==> config.mk <==
export PLATFORM = ihp-sg13g2
export DESIGN_NAME = shift_arbiter
export DESIGN_NICKNAME = d
export VERILOG_FILES = /design/src/rtl/shift_arbiter.sv
export SDC_FILE = /design/constraint.sdc
export NUM_CORES = 1
export LEC_CHECK = 0
export BUFFER_PORTS_ARGS = -buffer_cell sg13g2_buf_4
export CAP_MARGIN = 20
export CORE_MARGIN = 17
export CORE_UTILIZATION = 35
export CTS_CLUSTER_DIAMETER = 80
export DETAILED_ROUTE_END_ITERATION = 6
export MAX_ROUTING_LAYER = Metal4
export PLACE_DENSITY = 0.57
export SLEW_MARGIN = 30
export SYNTH_ARGS = -nofsm -noshare
export SYNTH_HDL_FRONTEND = slang
export SYNTH_SLANG_ARGS = --single-unit
==> constraint.sdc <==
create_clock -name clk -period 3.9 [get_ports clk]
set_clock_uncertainty 0.2 [all_clocks]
set_input_delay 0.39 -clock clk [delete_from_list [all_inputs] [get_ports clk]]
set_output_delay 0.39 -clock clk [all_outputs]
set_load 0.1 [all_outputs]
==> src/rtl/shift_arbiter.sv <==
// Shared N-bit shift unit (SLL/SRL/SRA/ROR) behind a round-robin arbiter.
// One registered result per cycle, returned on a valid/ready channel tagged with the requester index.
module shift_arbiter #(
   parameter  int N    = 32,
   parameter  int NREQ = 4,
   localparam int SW   = $clog2(N),
   localparam int IW   = $clog2(NREQ)
) (
   input  logic               clk,
   input  logic               rst,
   input  logic [NREQ-1:0]    req_valid,
   output logic [NREQ-1:0]    req_ready,
   input  logic [NREQ*N-1:0]  req_data,
   input  logic [NREQ*SW-1:0] req_shamt,
   input  logic [NREQ*2-1:0]  req_op,
   output logic               rsp_valid,
   input  logic               rsp_ready,
   output logic [N-1:0]       rsp_data,
   output logic [IW-1:0]      rsp_id,
   output logic [1:0]         rsp_op
);

   typedef enum logic {ST_EMPTY, ST_FULL} state_e;

   state_e          state_q, state_d;
   logic [N-1:0]    data_q, data_d;
   logic [IW-1:0]   id_q, id_d;
   logic [1:0]      op_q, op_d;
   logic [IW-1:0]   ptr_q, ptr_d;

   logic            gnt_found;
   logic [IW-1:0]   gnt_idx;
   logic [IW-1:0]   cand;
   int              sum;
   logic            can_accept;
   logic            accept;
   logic [N-1:0]    opnd;
   logic [N-1:0]    shifted;
   logic [SW-1:0]   shamt;
   logic [1:0]      op;
   logic [2*N-1:0]  ror_w;

   // Scan from the pointer, wrapping mod NREQ (NREQ need not be a power of two).
   always_comb begin
      gnt_found = 1'b0;
      gnt_idx   = '0;
      sum       = 0;
      cand      = '0;
      for (int k = 0; k < NREQ; k++) begin
         sum = int'(ptr_q) + k;
         if (sum >= NREQ) sum = sum - NREQ;
         cand = IW'(sum);
         if (!gnt_found && req_valid[cand]) begin
            gnt_found = 1'b1;
            gnt_idx   = cand;
         end
      end
   end

   always_comb begin
      opnd    = req_data[int'(gnt_idx)*N +: N];
      shamt   = req_shamt[int'(gnt_idx)*SW +: SW];
      op      = req_op[int'(gnt_idx)*2 +: 2];
      ror_w   = {opnd, opnd} >> shamt;
      shifted = ror_w[N-1:0];
      case (op)
         2'b00:   shifted = opnd << shamt;
         2'b01:   shifted = opnd >> shamt;
         2'b10:   shifted = $unsigned($signed(opnd) >>> shamt);
         default: shifted = ror_w[N-1:0];
      endcase
   end

   assign can_accept = (state_q == ST_EMPTY) || rsp_ready;
   assign accept     = gnt_found && can_accept && !rst;

   always_comb begin
      req_ready = '0;
      if (accept) req_ready[gnt_idx] = 1'b1;
   end

   always_comb begin
      state_d = state_q;
      data_d  = data_q;
      id_d    = id_q;
      op_d    = op_q;
      ptr_d   = ptr_q;
      if (accept) begin
         state_d = ST_FULL;
         data_d  = shifted;
         id_d    = gnt_idx;
         op_d    = op;
         ptr_d   = (gnt_idx == IW'(NREQ-1)) ? '0 : gnt_idx + 1'b1;
      end else if (rsp_ready) begin
         // Drain only: payload keeps its last value.
         state_d = ST_EMPTY;
      end
   end

   always_ff @(posedge clk or posedge rst) begin
      if (rst) begin
         state_q <= ST_EMPTY;
         data_q  <= '0;
         id_q    <= '0;
         op_q    <= '0;
         ptr_q   <= '0;
      end else begin
         state_q <= state_d;
         data_q  <= data_d;
         id_q    <= id_d;
         op_q    <= op_d;
         ptr_q   <= ptr_d;
      end
   end

   assign rsp_valid = (state_q == ST_FULL);
   assign rsp_data  = data_q;
   assign rsp_id    = id_q;
   assign rsp_op    = op_q;

endmodule

==> impl_metrics.yaml, run 1 <==
run_status:
  status: "completed"
cells_and_area:
  n_antenna_cell: 0
  drive_gt1_share_pct: 21.2
  syn_to_final_growth_pct: 18.9
  fin_nets: 1307
die:
  die-area_um2: 56200
  die_y_um: 237
  coreArea_um2: 40600
  chipWidth_um: 237
  taps: 0
  start_util_pct: 35.5
  rows: 53
  pin_count: 204
clock_tree:
  cts_root_buffer: "buf_8"
  clk_path_buf_depth: 2
  cts_resized: 0
  holdBufCountCts: 0
  cts_setup_buffers: 0
  cts_num_sinks: 39
  cts_buffers: 9
  cts_max_level: 3
  insertion_delay_ns: 0.17
  clkTransAtPathRegs_ns: 0.03
  cts_tree: "done"
yosys:
  synthXorXnorAreaFrac_pct: 0.101
  synth_compound_area_share_pct: 13.7
  netlist_top_cells_count: "mux4_1 (114), mux2_1 (103), o21ai_1 (75), inv_1 (70), nand2_1 (65)"
  synthFlopType: "dfrbpq_1"
  synth_top_cell_by_area: "mux4_1"
  muxShareOfSynthArea_pct: 43.2
  syn_nets: 1067
  synth_simple_gate_area_share_pct: 15.8
  synthTopCellsByArea: "mux4_1 (30%), dfrbpq_1 (13%), mux2_1 (13%)"
  yosysWarnings: 1
  synth_comb_area_leader: "multiplexers"
  synthesis.area_um2: 14400
  synth.top_cell.area_share_pct: 30.1
  netlist_instances: 904
  yosysMostFrequentCell: "mux4_1"
  seq_area_frac_synth_pct: 13.3
  syn_avg_cell_area_um2: 16.0
  ys_seq_elements: 39
  synth_cell_type_count: 34
critical_path:
  crit_path_end_kind: "flip-flop"
  r2r-start: "ptr_q[0]"
  rrSetupSlack_ns: 0.70
  cp_slowest_stage_delay_ns: 0.38
  cp_max_fo: 8
  worstPathArrival_ns: 3.17
  worstSetupStartpoint: "req_valid[2]"
  worstPathCellList: "buf_4 > nor2b_1 > a221oi_1 > nor2_1 > buf_2 > buf_2 > mux4_1 > buf_1 > buf_1 > nor4_1 > mux2_1 > a21oi_1 > nand4_1 > a221oi_1 > a21oi_1"
  path_class: "primary input to flip-flop"
  r2r_end: "rsp_data[29]"
  cp.required_ns: 3.75
  endpoint: "rsp_data[29]"
  r2r.worst_path.cells: 14
  cp-start-kind: "primary input"
  slowest_stage: "nor2_1"
sta:
  hold_viol: 0
  rsz0062_at_grt: "no"
  fin_crit_ns: 3.32
  finalSetupViolCount: 0
  slew_headroom_pct: 81.8
  worst_pin_slew_ns: 0.455
  fmax_ghz: 0.301
  fin_setup_tns_ns: 0
  fin_crit_sh_pct: 85.1
  slew_viol_final: 0
  fanout_violations: 0
  worst_slack_ns: 0.582
placement:
  port-buffer-count: 203
  dp_hpwl_um: 38300
  place_ws_ns: 0.426
  globalplace.congestion: 0.781
global_route:
  grt_overflow_total: 0
  grt_pass1_vias: 8846
  grt_pass1_wl_um: 65500
  grt.total_usage_pct: 14.3
  grt_start_max_net_pins: 9
  antenna_found_initial: 0
job:
  max_cap_viol_count: 0
drt:
  first_pass_iters: 5
  wire_per_inst_um: 39.1
  drtAntennaViolNets: 0
  wl_um: 44700
  num_vias: 8200
  drt-initial-drc-count: 646
  via_per_inst: 7.17
  drc: 0
min_path:
  hold_class: "flip-flop to flip-flop"
power:
  ir_drop_mv: 9.93
  power.density_nw_per_um2: 423
  p_leak_nw: 1580
  total_power_mw: 7.25
-- layout make-up --
type | instances | area [um^2]
clock buffers | 9 | 212
clock inverters | 1 | 5.44
fillers | 2525 | 23400
inverters | 70 | 381
multi-input cells | 669 | 10500
flip-flops and latches | 39 | 1910
repair buffers | 355 | 4120
-- kinds of logic (layout without fill, tap and decap cells) --
logic type,after synthesis,in the layout
simple gates,261,261
mux,218,218
buf+inv,196,435
compound gates,189,189
flops,39,39
xor+xnor,1,1
-- worst min path at each step --
stage / start / endpoint / slack (ns) / cells past startpoint
after floorplan: ptr_q[0] / ptr_q[0] / 0.09 / 2
after global placement: rsp_id[1] / rsp_id[1] / 0.08 / 2
after detailed placement: rsp_op[1] / rsp_op[1] / 0.08 / 2
after CTS: rsp_op[1] / rsp_op[1] / 0.09 / 2
after global routing: rsp_op[1] / rsp_op[1] / 0.1 / 2
final: rsp_op[1] / rsp_op[1] / 0.08 / 2
-- per-layer routing --
layer,GRT usage [%],vias up,wire [um]
Metal4,0.666,0,2120
Metal2,22.2,3940,19500
Metal5,-,-,0
Metal3,18.9,257,23000
Metal1,-,4003,-
-- where the power goes --
part / internal (mW) / switching, mW / total (mW)
Sequential: 0.792 / 0.0712 / 0.864
Combinational: 2.63 / 3.48 / 6.11
Clock: 0.170 / 0.103 / 0.274
-- worst max-delay path: cells and delay by family --
kind | cells | cell delay [ns]
buffers and inverters | 5 | 0.92
and+or+nand+nor | 4 | 0.88
muxes | 2 | 0.55
AOI/OAI and AO/OA | 4 | 0.43
-- state kept, by name (all words and copies together) (netlist names) --
signal / count
rsp_op: 2
ptr_q: 2
rsp_data: 32
rsp_id: 2
rsp_valid: 1
-- per-stage QoR --
step	instances	cell area [um^2]	util (%)	hold WS, ns
2_1_floorplan	904	14400	-	0.0865
3_3_place_gp	1133	16900	41.7	0.0757
3_5_place_dp	1133	16900	41.7	0.0783
4_1_cts	1143	17100	42.2	0.0856
5_1_grt	1143	17100	42.2	0.0959
6_report	1143	17100	42.2	0.0815
-- layout by cell type (no fill, tap or decap), drive strengths merged, types with 26 or more instances in the layout --
| master | Yosys | final |
|---|---|---|
| a22oi | 40 | 40 |
| buf | 126 | 364 |
| mux2 | 104 | 104 |
| inv | 70 | 71 |
| a21oi | 35 | 35 |
| dfrbpq | 39 | 39 |
| o21ai | 75 | 75 |
| mux4 | 114 | 114 |
| nand3 | 27 | 27 |
| nand2 | 65 | 65 |
| nor2 | 60 | 60 |
| a221oi | 26 | 26 |
No activity file was read; power rests on OpenSTA's default activity.
==> inputs of run 2 (changes only) <==
PLACE_DENSITY = 0.59   (was 0.57)
SKIP_CTS_REPAIR_TIMING = 1   (was not set)
==> run 2 against run 1 <==
  * Die area stayed put
  * Via count is 1.3% higher
  * Combinational power hardly changed
  * Sequential power hardly changed
  * Cell count is 0.35% higher
  * Wire length is 1.7% lower
  * Count of clock-buffer cells in the layout stayed put
  * Maximum frequency is 3.3% higher
  * First-iteration DRC count is 3.9% lower
  * Non-clock buffer count is 4 higher
  * Sequential share of layout area hardly changed
  * Critical path depth is 1 lower
  * Critical endpoint unchanged
==> impl_metrics.yaml, run 2 (synthesis gave the netlist of run 1 again) <==
job:
  max_cap_viol_count: 0
sta:
  worst_pin_slew_ns: 0.513
  rsz0062_at_grt: "no"
  hold_viol: 0
  finalSetupViolCount: 0
  slew_headroom_pct: 79.5
  worst_slack_ns: 0.688
  fin_crit_ns: 3.21
  fmax_ghz: 0.311
  fin_setup_tns_ns: 0
  slew_viol_final: 0
  fin_crit_sh_pct: 82.4
  fanout_violations: 0
critical_path:
  worstPathArrival_ns: 3.05
  cp_slowest_stage_delay_ns: 0.38
  slowest_stage: "mux4_1"
  cp.required_ns: 3.74
  cp_max_fo: 8
  path_delay_family: "multiplexers"
  crit_path_end_kind: "flip-flop"
  critPathBufInv: 4
  path_class: "primary input to flip-flop"
  cp-start-kind: "primary input"
  worstPathCellList: "buf_4 > or2_2 > and4_1 > nor2_2 > buf_2 > buf_2 > mux4_1 > buf_1 > mux4_1 > mux2_1 > a22oi_1 > nand4_1 > a221oi_1 > a21oi_1"
global_route:
  grt_start_max_net_pins: 9
  antenna_found_initial: 0
  grt.total_usage_pct: 13.9
  grt_overflow_total: 0
  grt_pass1_vias: 8880
  grt_pass1_wl_um: 64400
drt:
  first_pass_iters: 5
  num_vias: 8310
  drtAntennaViolNets: 0
  wl_um: 43900
  via_per_inst: 7.24
  wire_per_inst_um: 38.3
  drt-initial-drc-count: 621
  drc: 0
placement:
  globalplace.congestion: 0.766
  place_inst: 1137
  place_ws_ns: 0.567
  port-buffer-count: 203
  dp_hpwl_um: 37700
  placed_area_um2: 17000
die:
  coreArea_um2: 40600
  start_util_pct: 35.5
  die_y_um: 237
  pin_count: 204
  chipWidth_um: 237
  die-area_um2: 56200
  rows: 53
  taps: 0
clock_tree:
  cts_num_sinks: 39
  clk_path_buf_depth: 2
  insertion_delay_ns: 0.17
  cts_root_buffer: "buf_8"
  clkTransAtPathRegs_ns: 0.03
  cts_tree: "done"
  cts_max_level: 3
  cts_buffers: 9
cells_and_area:
  stdcell_count: 1147
  syn_to_final_growth_pct: 19.2
  largest_register_ffs: 32
  n_antenna_cell: 0
  final.fill_count: 2510
  drive_gt1_share_pct: 21.1
  layout.cells.most_common_list: "buf_4 (204), buf_1 (135), mux4_1 (114)"
  stdcell_area_um2: 17200
  layout_commonest_cell: "buf_4"
  fin_nets: 1311
min_path:
  hold_class: "flip-flop to flip-flop"
power:
  p_leak_nw: 1580
  power.density_nw_per_um2: 421
  ir_drop_mv: 8.35
run_status:
  status: "completed"
==> run 2: changes by cell type in the layout (fill, tap and decap cells not counted), sizes merged <==
cell / delta
buf: +4
==> run 2: worst min-delay path: stages (launching register included) <==
cell and delay, ns:
dfrbpq_1 0.18, nand2_1 0.04, o21ai_1 0.04
==> run 2: worst paths after layout <==
kind	startpoint	endpoint	slack [ns]	cells past startpoint
min in group asynchronous	rst	rsp_valid	0.39	2
max in group asynchronous	rst	rsp_data[26]	2.37	5
hold / removal	rsp_data[14]	rsp_data[14]	0.08	2
hold reg to reg	rsp_data[14]	rsp_data[14]	0.08	2
setup / recovery	req_valid[1]	rsp_data[29]	0.69	14
setup reg to reg	ptr_q[0]	rsp_data[29]	0.81	13
==> run 2: layout make-up <==
cell class	count	area (um^2)	share of cell area, %
multi-input combinational	669	10500	61.2
timing repair buffer	359	4170	24.2
sequential	39	1910	11.1
inverter	70	381	2.22
clock buffer	9	212	1.24
clock inverter	1	5.44	0.0317
==> run 2: power by group <==
group	internal [mW]	switching, mW
logic	2.64	3.45
registers	0.792	0.0698
clock network	0.170	0.102
==> run 2: routing by layer <==
layer | global-route usage (%) | wire length [um] | vias up
Metal1 | - | - | 4016
Metal2 | 21.9 | 19200 | 3991
Metal3 | 18.3 | 22500 | 303
Metal4 | 0.449 | 2240 | 0
Metal5 | - | 0 | -
==> run 2: per-stage QoR <==
step | total power, mW | hold WS (ns) | utilization, %
5_1_grt | 7.62 | 0.0969 | 42.4
6_report | 7.23 | 0.0841 | 42.4
3_5_place_dp | 6.86 | 0.0813 | 41.8
4_1_cts | 7.15 | 0.0896 | 42.4
2_1_floorplan | 5.55 | 0.0865 | -
3_3_place_gp | 6.86 | 0.0776 | 41.8
==> inputs of run 3 (changes only) <==
PLACE_DENSITY = 0.61   (was 0.59)
clock period = 2.8 ns   (was 3.9 ns; I/O delays follow)
==> run 3 against run 2 <==
  * Die area did not move
  * Register-to-register slack worse by 0.68 ns
  * Count of clock-buffer cells in the layout did not move
  * Cell count increased by 11%
  * Worst setup slack got worse by 0.55 ns
  * Critical endpoint is now rsp_data[6]
==> impl_metrics.yaml, run 3 (synthesis gave the netlist of run 1 again) <==
run_status:
  status: "completed"
die:
  rows: 53
  coreArea_um2: 40600
  taps: 0
  die-area_um2: 56200
  chipWidth_um: 237
  start_util_pct: 35.5
  die_y_um: 237
  pin_count: 204
placement:
  place_inst: 1257
  placed_area_um2: 18500
  port-buffer-count: 203
  globalplace.congestion: 0.760
  dp_hpwl_um: 39300
power:
  p_seq_share_pct: 10.8
  p_clk_share_pct: 3.4
  swShare_pct: 47.9
  power.density_nw_per_um2: 591
  p_leak_nw: 1490
  p_switching_mw: 5.32
  pwr-share-comb_pct: 85.8
  ir_drop_mv: 12.8
  power.internal_mw: 5.78
clock_tree:
  clk_path_buf_depth: 2
  clkTransAtPathRegs_ns: 0.03
  cts_root_buffer: "buf_8"
  cts_max_level: 3
  cts_num_sinks: 39
  insertion_delay_ns: 0.17
  cts_buffers: 9
  cts_tree: "done"
critical_path:
  worstPathCellList: "nand2b_1 > and4_1 > nor2_2 > buf_4 > buf_2 > mux4_1 > mux2_1 > a221oi_1 > a221oi_1 > nand2b_1 > a21o_1"
  cp-start-kind: "flip-flop"
  cp.required_ns: 2.65
  cp_max_fo: 8
  slowest_stage: "a221oi_1"
  crit_path_end_kind: "flip-flop"
  cp_slowest_stage_delay_ns: 0.37
  path_class: "flip-flop to flip-flop"
  worstPathArrival_ns: 2.52
cells_and_area:
  largest_register_ffs: 32
  layout_commonest_cell: "buf_4"
  drive_gt1_share_pct: 24.7
  register_area_um2: 1910
  fin_util_pct: 46.3
  multiInputGateArea_um2: 10500
  layout.cells.most_common_list: "buf_4 (217), buf_1 (187), mux4_1 (114)"
  fin_nets: 1435
  stdcell_count: 1271
  stdcell_area_um2: 18800
  final.fill_count: 2499
  n_antenna_cell: 0
  syn_to_final_growth_pct: 30.3
job:
  max_cap_viol_count: 0
sta:
  fin_crit_ns: 2.67
  whs_ns: 0.0736
  slew_viol_final: 0
  fanout_violations: 0
  rsz0062_at_grt: "no"
  finalSetupViolCount: 0
  worst_pin_slew_ns: 0.387
  fmax_ghz: 0.375
  slew_headroom_pct: 84.6
  hold_viol: 0
  fin_crit_sh_pct: 95.2
  fin_setup_tns_ns: 0
global_route:
  grt_start_max_net_pins: 9
  grt.total_usage_pct: 14.5
  grt_pass1_vias: 9242
  grt_pass1_wl_um: 67700
  use_metal3_pct: 19.2
  antenna_found_initial: 0
  metal2_usage_pct: 23.1
  grt_overflow_total: 0
  grt-busiest-layer: "Metal2"
  use_metal4_pct: 0.132
drt:
  drc: 0
  drtAntennaViolNets: 0
  wire_per_inst_um: 35.8
  first_pass_iters: 5
  drt-initial-drc-count: 644
  metal4_length_um: 2050
  route.metal3.wl_um: 23200
  wl_metal2_um: 20300
  via_per_inst: 6.90
  num_vias: 8775
  wl_um: 45500
min_path:
  hold_class: "primary input to flip-flop"
[run 3: cell count changes in the layout (fill, tap and decap cells not counted)]
cell    previous run  this run
buf_1            135       187
buf_16             0         4
buf_2             17        48
buf_4            204       217
buf_8             12        36
[run 3: final timing paths]
| kind | start | to | slack, ns | depth (start not counted) |
|---|---|---|---|---|
| setup / recovery | ptr_q[0] | rsp_data[6] | 0.13 | 11 |
| hold / removal | rst | rsp_valid | 0.07 | 2 |
| setup reg to reg | ptr_q[0] | rsp_data[6] | 0.13 | 11 |
| hold reg to reg | rsp_op[1] | rsp_op[1] | 0.08 | 2 |
| max in group asynchronous | rst | rsp_data[3] | 1.62 | 4 |
| min in group asynchronous | rst | rsp_data[24] | 0.30 | 2 |
[run 3: per-stage QoR]
step	power [mW]	worst slack, ns
6_report	11.1	0.135
5_1_grt	11.7	0.00743
4_1_cts	10.9	0.0448
3_5_place_dp	10.5	-0.120
3_3_place_gp	10.5	-0.108
2_1_floorplan	7.73	0.152
[run 3: power by group through the flow]
stage               registers, mW  clock network, mW  logic, mW
floorplan                    1.99                  0       5.74
global placement             1.21                  0       9.28
detailed placement           1.21                  0       9.32
CTS                          1.21              0.384       9.34
global route                 1.23              0.405       10.0
finish                       1.20              0.378       9.52
[run 3: layer usage]
metal / vias up / share of wire [%]
Metal4: 0 / 4.5
Metal1: 4284 / -
Metal5: - / 0
Metal3: 332 / 51
Metal2: 4159 / 45
[run 3: worst max-delay path, delay by kind of cell, from the launching register on]
family / cells / cell delay, ns
compound gates: 3 / 0.72
buf+inv: 2 / 0.36
flops: 1 / 0.19
mux: 2 / 0.49
simple gates: 4 / 0.58
[run 3: area by class of cell]
| type | instances | share of cell area (%) |
|---|---|---|
| multi-input cells | 669 | 56.0 |
| clock inverters | 1 | 0.0290 |
| repair buffers | 483 | 30.7 |
| inverters | 70 | 2.03 |
| flip-flops and latches | 39 | 10.2 |
| clock buffers | 9 | 1.13 |
